$ cat src/rtl/axi_rd_arbiter.sv
// Two-master AXI4 read-channel arbiter: one burst in flight, combinational R routing, RLAST cross-check.
// Define AXI_RD_ARB_RR_EN for round-robin tie-breaking; default build is fixed priority (M0 wins ties).
module axi_rd_arbiter #(
  parameter int DATA_WIDTH = 32,
  parameter int ADDR_WIDTH = 16
) (
  input  logic                  ACLK,
  input  logic                  ARESET,
  input  logic [ADDR_WIDTH-1:0] m0_ARADDR,
  input  logic [7:0]            m0_ARLEN,
  input  logic [2:0]            m0_ARSIZE,
  input  logic                  m0_ARVALID,
  output logic                  m0_ARREADY,
  output logic [DATA_WIDTH-1:0] m0_RDATA,
  output logic [1:0]            m0_RRESP,
  output logic                  m0_RLAST,
  output logic                  m0_RVALID,
  input  logic                  m0_RREADY,
  input  logic [ADDR_WIDTH-1:0] m1_ARADDR,
  input  logic [7:0]            m1_ARLEN,
  input  logic [2:0]            m1_ARSIZE,
  input  logic                  m1_ARVALID,
  output logic                  m1_ARREADY,
  output logic [DATA_WIDTH-1:0] m1_RDATA,
  output logic [1:0]            m1_RRESP,
  output logic                  m1_RLAST,
  output logic                  m1_RVALID,
  input  logic                  m1_RREADY,
  output logic [ADDR_WIDTH-1:0] s_ARADDR,
  output logic [7:0]            s_ARLEN,
  output logic [2:0]            s_ARSIZE,
  output logic                  s_ARVALID,
  input  logic                  s_ARREADY,
  input  logic [DATA_WIDTH-1:0] s_RDATA,
  input  logic [1:0]            s_RRESP,
  input  logic                  s_RLAST,
  input  logic                  s_RVALID,
  output logic                  s_RREADY,
  output logic                  gnt,
  output logic                  busy,
  output logic                  rlast_err
);

  localparam logic [1:0] ST_IDLE = 2'd0;
  localparam logic [1:0] ST_ADDR = 2'd1;
  localparam logic [1:0] ST_DATA = 2'd2;

  logic [1:0]            state;
  logic [ADDR_WIDTH-1:0] hold_addr;
  logic [7:0]            hold_len;
  logic [2:0]            hold_size;
  logic [7:0]            beat_cnt;
  logic                  win;
  logic                  grant;
  logic                  in_data;
  logic                  sel_rready;
  logic                  r_hs;
  logic                  cnt_zero;

`ifdef AXI_RD_ARB_RR_EN
  logic rr_last;

  // On a tie the master that did not win last time is served.
  always_comb begin
    win = m1_ARVALID;
    if (m0_ARVALID && m1_ARVALID) win = ~rr_last;
  end

  always_ff @(posedge ACLK or posedge ARESET) begin
    if (ARESET)     rr_last <= 1'b1;
    else if (grant) rr_last <= win;
  end
`else
  always_comb begin
    win = m1_ARVALID & ~m0_ARVALID;
  end
`endif

  // ARREADY is masked during reset so every output sits at its reset value.
  assign grant      = (state == ST_IDLE) && (m0_ARVALID || m1_ARVALID) && !ARESET;
  assign m0_ARREADY = grant & ~win;
  assign m1_ARREADY = grant & win;

  assign in_data    = (state == ST_DATA);
  assign sel_rready = gnt ? m1_RREADY : m0_RREADY;
  assign s_RREADY   = in_data & sel_rready;
  assign r_hs       = s_RVALID & s_RREADY;
  assign cnt_zero   = (beat_cnt == 8'd0);

  assign s_ARVALID  = (state == ST_ADDR);
  assign s_ARADDR   = hold_addr;
  assign s_ARLEN    = hold_len;
  assign s_ARSIZE   = hold_size;
  assign busy       = (state != ST_IDLE);

  assign m0_RVALID  = in_data & ~gnt & s_RVALID;
  assign m0_RDATA   = (in_data && !gnt) ? s_RDATA : '0;
  assign m0_RRESP   = (in_data && !gnt) ? s_RRESP : 2'b00;
  assign m0_RLAST   = in_data & ~gnt & s_RLAST;
  assign m1_RVALID  = in_data & gnt & s_RVALID;
  assign m1_RDATA   = (in_data && gnt) ? s_RDATA : '0;
  assign m1_RRESP   = (in_data && gnt) ? s_RRESP : 2'b00;
  assign m1_RLAST   = in_data & gnt & s_RLAST;

  always_ff @(posedge ACLK or posedge ARESET) begin
    if (ARESET) begin
      state     <= ST_IDLE;
      hold_addr <= '0;
      hold_len  <= 8'd0;
      hold_size <= 3'd0;
      gnt       <= 1'b0;
      beat_cnt  <= 8'd0;
      rlast_err <= 1'b0;
    end else begin
      case (state)
        ST_IDLE: begin
          if (grant) begin
            hold_addr <= win ? m1_ARADDR : m0_ARADDR;
            hold_len  <= win ? m1_ARLEN  : m0_ARLEN;
            hold_size <= win ? m1_ARSIZE : m0_ARSIZE;
            beat_cnt  <= win ? m1_ARLEN  : m0_ARLEN;
            gnt       <= win;
            state     <= ST_ADDR;
          end
        end
        ST_ADDR: begin
          if (s_ARREADY) state <= ST_DATA;
        end
        ST_DATA: begin
          if (r_hs) begin
            // Counter saturates at zero so surplus beats keep flagging.
            if (!cnt_zero) beat_cnt <= beat_cnt - 8'd1;
            if (cnt_zero != s_RLAST) rlast_err <= 1'b1;
            if (s_RLAST) state <= ST_IDLE;
          end
        end
        default: state <= ST_IDLE;
      endcase
    end
  end

endmodule

$ cat config.mk
export PLATFORM = asap7
export DESIGN_NAME = axi_rd_arbiter
export DESIGN_NICKNAME = d
export VERILOG_FILES = /design/src/rtl/axi_rd_arbiter.sv
export SDC_FILE = /design/constraint.sdc
export NUM_CORES = 1
export LEC_CHECK = 0
export ABC_AREA = 0
export BUFFER_PORTS_ARGS = -buffer_cell BUFx2_ASAP7_75t_R
export CAP_MARGIN = 20
export CORE_MARGIN = 1.5
export CORE_UTILIZATION = 31
export CORNER = WC
export CTS_CLUSTER_DIAMETER = 20
export DETAILED_ROUTE_END_ITERATION = 7
export GPL_ROUTABILITY_DRIVEN = 0
export GPL_TIMING_DRIVEN = 0
export SLEW_MARGIN = 20
export SYNTH_ARGS = -nofsm -noshare
export SYNTH_HDL_FRONTEND = slang
export SYNTH_SLANG_ARGS = --single-unit
$ cat constraint.sdc
# times in ps, capacitances in fF
create_clock -name ACLK -period 395 [get_ports ACLK]
set_input_delay 0 -clock ACLK [delete_from_list [all_inputs] [get_ports ACLK]]
set_output_delay 0 -clock ACLK [all_outputs]
set_load 1 [all_outputs]
==> flow_metrics.tcl, run 1 <==
set metrics [dict create \
    outcome "complete, no violations" \
    via_count 4540 \
    fillCellCount 626 \
    io_pins 203 \
    synth-xor-area-share_pct 0.8292 \
    grt_usage_pct 8.637 \
    clock_latency_ps 80 \
    cp-start-kind "flop" \
    grt_pass1_vias 4304 \
    postSynthCellCount 295 \
    setup_viol 0 \
    grt_max_degree 17 \
    post-route-cell-area_sq_um 67.96 \
    detail-route-antenna-nets 0 \
    max_freq_ghz 2.538 \
    total_power_mw 0.7303 \
    wl_m3_microns 636 \
    grt_pass1_wl_microns 2221 \
    p_leak_nw 791.3 \
    rows 40 \
    clockRootBuffer "BUFx4" \
    powerDensity_nw_per_um2 10750 \
    cts_sinks 39 \
    vdd_drop_max_mv 5.187 \
    slew_viol_final 0 \
    die_h_microns 14.17 \
    synth-seq-cells 39 \
    m4WireLength_microns 240 \
    finClkSkew_ps 4.946 \
    post-route-util_pct 56.57 \
    drt-total-wl_microns 1473 \
    syn_area_sq_um 38.68 \
    portBuffers 201 \
    postPlaceCellArea_sq_um 57.81 \
    dieWidth_microns 14.17 \
    dp.final_hpwl_microns 1139 \
    hp-class "input pin to flop" \
    worstPathMaxFanout 8 \
    area_growth_pct 75.69 \
    routedWlPerCell_microns 1.993 \
    path_class "flop to flop" \
    crit_arrival_ps 440 \
    first_pass_iters 4 \
    synth_compound_area_share_pct 20.39 \
    synth-adder-area-share_pct 0 \
    drc_errors 0 \
    synth_simple_gate_area_share_pct 29.85 \
    drt_iter0_markers 68 \
    start_util_pct 32.20 \
    final_cell_mix "320 x BUFx2, 84 x AND3x1, 39 x DFFASRHQNx1, 39 x TIEHIx1, 37 x INVx1" \
    highest_layer "M5" \
    htree_num_levels 2 \
    clk_path_buf_depth 2 \
    tightest_slew_ps 114.4 \
    crit_required_ps 441 \
    clk_pin_slew_ps 35 \
    post-route-period-util_pct 99.75 \
    yosysUniqueCellTypes 33 \
    die-area_sq_um 200.8 \
    fp.coreArea_sq_um 120.1 \
    drv_cap 0 \
    cts_buffers 5 \
    min_period_ps 394.0 \
    slew_headroom_pct 64.25 \
    finalHoldViolations 0 \
    synth_seq_area_share_pct 38.22 \
    endpoint_kind "flop" \
    synth_area_per_cell_sq_um 0.1311 \
    cts_tree "done" \
    nets 755 \
    wl_m2_microns 507 \
    ys_warn_count 1 \
    antenna_cells 0 \
    synth_comb_area_leader "simple AND/OR/NAND/NOR gates" \
    grt_setup_unrepaired "yes" \
    final_common_cell "BUFx2" \
    vias_per_cell 6.143 \
    layout-drive-gt1-share_pct 61.91 \
    grt_overflow_total 0 \
]
==> cell usage after synthesis, drive strengths merged <==
library cell | number | share of area [%]
NAND2 | 16 | 4.1
TIEHI | 1 | 0.11
XNOR2 | 1 | 0.41
BUF | 30 | 6.1
AND5 | 2 | 1.1
NOR2 | 3 | 0.68
AO221 | 1 | 0.38
DFFASRHQN | 39 | 38
AO21 | 13 | 2.9
OAI21 | 5 | 1.5
AND2 | 9 | 2.2
AO32 | 3 | 0.90
AOI211 | 1 | 0.45
OA211 | 2 | 0.60
NAND3 | 1 | 0.41
INV | 39 | 4.4
OR2 | 1 | 0.23
AOI21 | 5 | 1.5
OA21 | 9 | 2.4
XOR2 | 1 | 0.41
AO222 | 19 | 8.6
OAI22 | 3 | 1.1
AND4 | 2 | 0.57
OR3 | 3 | 0.68
AND3 | 85 | 19
NOR3 | 1 | 0.75
==> critical path, cell delays in order (launching register included) <==
cell and delay (ps):
DFFASRHQNx1 106, BUFx3 46, NAND2x2 29, NOR3x2 26, AO21x1 40, BUFx6f 34, OA211x2 56, OAI22x1 22
==> kinds of logic after synthesis <==
kind of cell,Yosys count
AND/OR/NAND/NOR,123
buffers and inverters,69
AO/OA/AOI/OAI,61
flip-flops,39
XOR/XNOR,2
other,1
==> repair_timing <==
item	in CTS	in global routing
setup buffers	9	9
setup endpoints to repair	81	56
resized for setup	16	21
pin swaps	5	7
hold buffers	99	0
hold endpoints to repair	45	0
==> stage by stage <==
stage	instances	setup WS, ps	hold WS (ps)	setup TNS (ps)
floorplan	333	-3.151	16.51	-7.733
finish	739	0.9734	2.717	0
detailed placement	616	-35.02	38.98	-1123
global route	739	-9.193	0.3616	-229.7
CTS	732	-3.347	0.3841	-41.90
global placement	614	-34.86	43.65	-1129
==> flip-flops by register name, summed over array words and instances, names as in the netlist <==
register and flops:
s_ARADDR 16, s_ARSIZE 3, rlast_err 1, state 2
beat_cnt 8, gnt 1, s_ARLEN 8
==> per-layer routing <==
| metal | vias up | track usage, % |
|---|---|---|
| M7 | - | 0 |
| M5 | 0 | 3.235 |
| M4 | 93 | 5.409 |
| M6 | 0 | 0 |
| M2 | 2321 | 18.24 |
| M1 | 1732 | - |
| M3 | 394 | 15.78 |
==> power by group <==
group | leakage [nW] | total (mW) | switching, mW | internal [mW]
clock network | 11.3 | 0.0515 | 0.0300 | 0.0215
logic | 686 | 0.505 | 0.231 | 0.273
registers | 93.9 | 0.174 | 0.0217 | 0.152
total | 791 | 0.730 | 0.283 | 0.447
==> area by class of cell <==
type | count | area (sq um) | share of cell area, %
clock buffer | 6 | 0.5832 | 0.8582
buffer | 28 | 2.916 | 4.291
sequential | 39 | 14.78 | 21.75
multi-input combinational | 186 | 19.95 | 29.35
tap | 80 | 2.333 | 3.433
inverter | 39 | 1.735 | 2.553
timing repair buffer | 320 | 23.81 | 35.04
clock inverter | 2 | 0.1458 | 0.2145
tie | 39 | 1.706 | 2.510
==> path summary, 6_finish.rpt <==
check / startpoint / slack (ps) / depth (start not counted) / end
max: state[1] / 1 / 7 / beat_cnt[4]
min: m1_ARLEN[4] / 3 / 5 / beat_cnt[4]
max reg2reg: state[1] / 1 / 7 / beat_cnt[4]
min reg2reg: rlast_err / 82 / 1 / rlast_err
max in group asynchronous: ARESET / 332 / 5 / state[1]
min in group asynchronous: ARESET / 21 / 5 / beat_cnt[2]
(Power assumes the default switching activity.)
==> inputs of run 2 (changes only) <==
Settings changed: GPL_TIMING_DRIVEN 0 to 1.
==> flow_metrics.tcl, run 2 (same netlist as run 1, synthesis figures left out) <==
set metrics [dict create \
    vias_per_cell 6.261 \
    fillCellCount 635 \
    start_util_pct 32.20 \
    detail-route-antenna-nets 0 \
    cts_tree "done" \
    m4WireLength_microns 270 \
    tightest_slew_ps 147.6 \
    fp.coreArea_sq_um 120.1 \
    final_common_cell "BUFx2" \
    path_buf_inv 2 \
    area_growth_pct 73.31 \
    antenna_cells 0 \
    wl_m2_microns 481 \
    finClkSkew_ps 5.336 \
    crit_required_ps 395 \
    first_pass_iters 3 \
    layout-drive-gt1-share_pct 61.57 \
    wl_m3_microns 655 \
    portBuffers 202 \
    total_power_mw 0.7173 \
    dp.final_hpwl_microns 1115 \
    htree_num_levels 2 \
    powerDensity_nw_per_um2 10700 \
    clk_pin_slew_ps 34 \
    drv_cap 0 \
    drc_errors 0 \
    slowest_stage "DFFASRHQNx1" \
    grt_pass1_vias 4274 \
    slew_viol_final 0 \
    final_cell_mix "323 x BUFx2, 84 x AND3x1, 39 x DFFASRHQNx1, 39 x TIEHIx1, 36 x INVx1" \
    cp-start-kind "flop" \
    min_period_ps 382.5 \
    finalHoldViolations 0 \
    drt-total-wl_microns 1494 \
    outcome "complete, no violations" \
    nets 744 \
    worstPathCellList "BUFx3 -> AND3x1 -> BUFx2" \
    crit_arrival_ps 383 \
    clock_latency_ps 80 \
    via_count 4558 \
    max_freq_ghz 2.614 \
    clk_path_buf_depth 2 \
    endpoint_kind "primary output" \
    cpPeakStageDelay_ps 111 \
    rows 40 \
    critPathTopFamily "buffers and inverters" \
    slew_headroom_pct 53.86 \
    worstPathMaxFanout 36 \
    path_class "flop to primary output" \
    dieWidth_microns 14.17 \
    grt_setup_unrepaired "no" \
    drt_iter0_markers 56 \
    cts_sinks 39 \
    cts_buffers 5 \
    clockRootBuffer "BUFx4" \
    hp-class "input pin to flop" \
    grt_overflow_total 0 \
    vdd_drop_max_mv 5.343 \
    setup_viol 0 \
    post-route-period-util_pct 96.84 \
    grt_max_degree 38 \
    die_h_microns 14.17 \
    p_leak_nw 780.2 \
    grt_usage_pct 8.647 \
    largest_register_ffs 16 \
    grt_pass1_wl_microns 2208 \
    hold-worst-slack_ps 2.151 \
    die-area_sq_um 200.8 \
    routedWlPerCell_microns 2.052 \
    io_pins 203 \
]
==> run 2: cell types whose count changed in the layout (fill, tap and decap cells not counted), sizes merged <==
cell / delta
BUF: -9
INV: -2
==> run 2: tightest hold or removal path: stages <==
cell	delay (ps)
BUFx2	24
AND4x2	65
OAI21x1	19
==> run 2: where the power goes <==
part,internal (mW),switching [mW]
logic,0.259,0.225
clock network,0.0300,0.0282
registers,0.152,0.0222
total,0.441,0.276
==> run 2: routing by layer <==
metal | global-route usage, % | vias to the layer above | part of all wire (%)
M5 | 3.089 | 0 | 5.8
M3 | 16.35 | 419 | 44
M6 | 0 | 0 | 0
M4 | 6.190 | 91 | 18
M2 | 17.04 | 2338 | 32
M1 | - | 1710 | -
M7 | 0 | - | 0
==> run 2: final cells by class <==
type / count / area (sq um) / area share [%]
Multi-Input combinational cell: 186 / 19.99 / 29.82
Sequential cell: 39 / 14.78 / 22.05
Clock buffer: 8 / 0.8602 / 1.283
Inverter: 39 / 1.750 / 2.610
Timing Repair Buffer: 337 / 25.62 / 38.21
Tap cell: 80 / 2.333 / 3.480
Tie cell: 39 / 1.706 / 2.545
==> run 2: what timing repair did <==
item / 4_1_cts / 5_1_grt
pin swaps: 0 / 2
gates cloned: 3 / 0
hold buffers: 92 / 0
setup endpoints to repair: 75 / 66
hold endpoints to repair: 74 / 0
setup buffers: 5 / 5
gates resized for setup: 15 / 6
==> run 2: final timing paths <==
path,from,endpoint,slack (ps),cells after the start
max,gnt,m0_RDATA[27],12,3
min,m0_ARVALID,gnt,2,3
max reg2reg,state[0],beat_cnt[5],14,7
min reg2reg,rlast_err,rlast_err,82,1
max in group asynchronous,ARESET,s_ARADDR[3],329,4
min in group asynchronous,ARESET,beat_cnt[0],10,4
==> run 2: per-stage QoR <==
stage          setup TNS, ps  std cells  util (%)  worst slack, ps  cell area [sq um]
2_1_floorplan         -7.733        333         -           -3.151              40.47
3_3_place_gp               0        616     48.14            13.21              57.84
3_5_place_dp               0        616     48.14            8.877              57.84
4_1_cts                    0        723     55.42            1.503              66.59
5_1_grt                    0        728     55.80           0.1425              67.04
6_report                   0        728     55.80            12.50              67.04
==> inputs of run 3 (changes only) <==
Settings changed: CORE_ASPECT_RATIO set to 1.4, CORE_MARGIN 1.5 to 2, RECOVER_POWER set to 50.
==> flow_metrics.tcl, run 3 (same netlist as run 1, synthesis figures left out) <==
set metrics [dict create \
    outcome "finished, violations left" \
    violations "negative setup slack" \
    antenna_cells 0 \
    largest_register_ffs 16 \
    grt_setup_unrepaired "yes" \
    drt_iter0_markers 89 \
    drt-total-wl_microns 1636 \
    grt_pass1_wl_microns 2372 \
    crit_arrival_ps 399 \
    hold_start "m1_ARLEN[2]" \
    hold-worst-slack_ps 0.9733 \
    drv_cap 0 \
    fin_tns_setup_ps -3.830 \
    power_frac_seq_pct 22.5 \
    post-route-period-util_pct 100.9 \
    clockRootBuffer "BUFx4" \
    clock_latency_ps 82 \
    dieWidth_microns 13.44 \
    cts_tree "done" \
    max_freq_ghz 2.508 \
    clk_pin_slew_ps 37 \
    wl_m3_microns 699 \
    grt_max_degree 38 \
    p_switching_mw 0.2940 \
    io_pins 203 \
    vias_per_cell 6.137 \
    detail-route-antenna-nets 0 \
    m4WireLength_microns 336 \
    finClkSkew_ps 4.828 \
    cts_sinks 39 \
    grt_overflow_total 0 \
    post-route-util_pct 57.07 \
    total_power_mw 0.7703 \
    combPwrFrac_pct 69.7 \
    area_growth_pct 78.63 \
    start_util_pct 31.95 \
    first_pass_iters 4 \
    fillCellCount 669 \
    via_count 4584 \
    finalHoldViolations 0 \
    layout-drive-gt1-share_pct 61.44 \
    slew_headroom_pct 53.49 \
    rr_startpoint "state[1]" \
    rows 48 \
    path_class "flop to primary output" \
    place_ws_ps 5.953 \
    p_leak_nw 827.2 \
    min_period_ps 398.7 \
    grt_pass1_vias 4368 \
    cts_buffers 5 \
    postLayoutSetupSlackWorst_ps -3.736 \
    crit_required_ps 395 \
    routedWlPerCell_microns 2.190 \
    tightest_slew_ps 148.8 \
    fp.coreArea_sq_um 121.1 \
    powerDensity_nw_per_um2 11150 \
    endpoint_kind "primary output" \
    setup_viol 2 \
    wl_m2_microns 508 \
    portBuffers 202 \
    drc_errors 0 \
    die_h_microns 17.22 \
    p_int_mw 0.4754 \
    die-area_sq_um 231.4 \
    htree_num_levels 2 \
    power_frac_clock_pct 7.8 \
    final_cell_mix "290 x BUFx2, 84 x AND3x1, 39 x DFFASRHQNx1, 39 x TIEHIx1, 37 x INVx1" \
    final_common_cell "BUFx2" \
    grt_usage_pct 8.037 \
    dp.final_hpwl_microns 1231 \
    nets 747 \
    clk_path_buf_depth 2 \
    switching_share_pct 38.17 \
    cp-start-kind "flop" \
    hp-class "input pin to flop" \
    vdd_drop_max_mv 4.043 \
    critPathLaunch "state[1]" \
    worstPathMaxFanout 7 \
    slew_viol_final 0 \
]
run 3: path summary, 6_finish.rpt:
| check | to | slack, ps | cells past startpoint |
|---|---|---|---|
| worst min-delay path | s_ARLEN[2] | 1 | 4 |
| max in group asynchronous | beat_cnt[4] | 317 | 4 |
| worst max register to register | s_ARLEN[0] | 4 | 7 |
| worst max-delay path | m0_RDATA[13] | -4 | 6 |
| min in group asynchronous | rlast_err | 17 | 4 |
| worst min register to register | rlast_err | 82 | 1 |
run 3: metrics by stage:
stage	area, sq um	std cells
after floorplan	40.47	333
after global placement	58.01	630
after detailed placement	58.01	630
after CTS	67.78	741
after global routing	69.09	747
final	69.09	747
run 3: cell type report:
class	count	area [sq um]	share of cell area (%)
Timing Repair Buffer	339	27.06	39.16
Sequential cell	39	14.78	21.40
Tap cell	96	2.799	4.051
Multi-Input combinational cell	187	20.12	29.12
Clock inverter	2	0.1750	0.2532
Inverter	39	1.735	2.511
Tie cell	39	1.706	2.469
Clock buffer	6	0.7144	1.034
run 3: worst max-delay path, cell delays in order, from the launching register on:
cell and delay [ps]:
DFFASRHQNx1 104, INVx2 24, BUFx6f 30, AND2x6 47
BUFx12f 33, AND3x1 43, BUFx3 33
run 3: repair_timing:
| action | CTS | global route |
|---|---|---|
| gates resized for setup | 30 | 42 |
| hold endpoints to repair | 74 | 1 |
| endpoints found under the setup margin | 76 | 75 |
| pin swaps | 0 | 16 |
| setup buffers | 4 | 3 |
| gates cloned | 6 | 2 |
| hold buffers | 93 | 1 |
run 3: power by group through the flow:
stage / Combinational (mW) / Clock, mW / Sequential, mW
after global placement: 0.440 / 0 / 0.177
after detailed placement: 0.442 / 0 / 0.178
after floorplan: 0.298 / 0 / 0.177
final: 0.537 / 0.0604 / 0.173
after global routing: 0.560 / 0.0640 / 0.175
after CTS: 0.510 / 0.0614 / 0.174
run 3: layer usage:
metal,part of all wire (%),vias to the layer above,global-route usage (%)
M1,-,1717,-
M7,0.24,-,0.1943
M3,43,423,14.25
M4,21,85,7.911
M5,5.3,2,3.385
M2,31,2355,14.35
M6,0,2,0
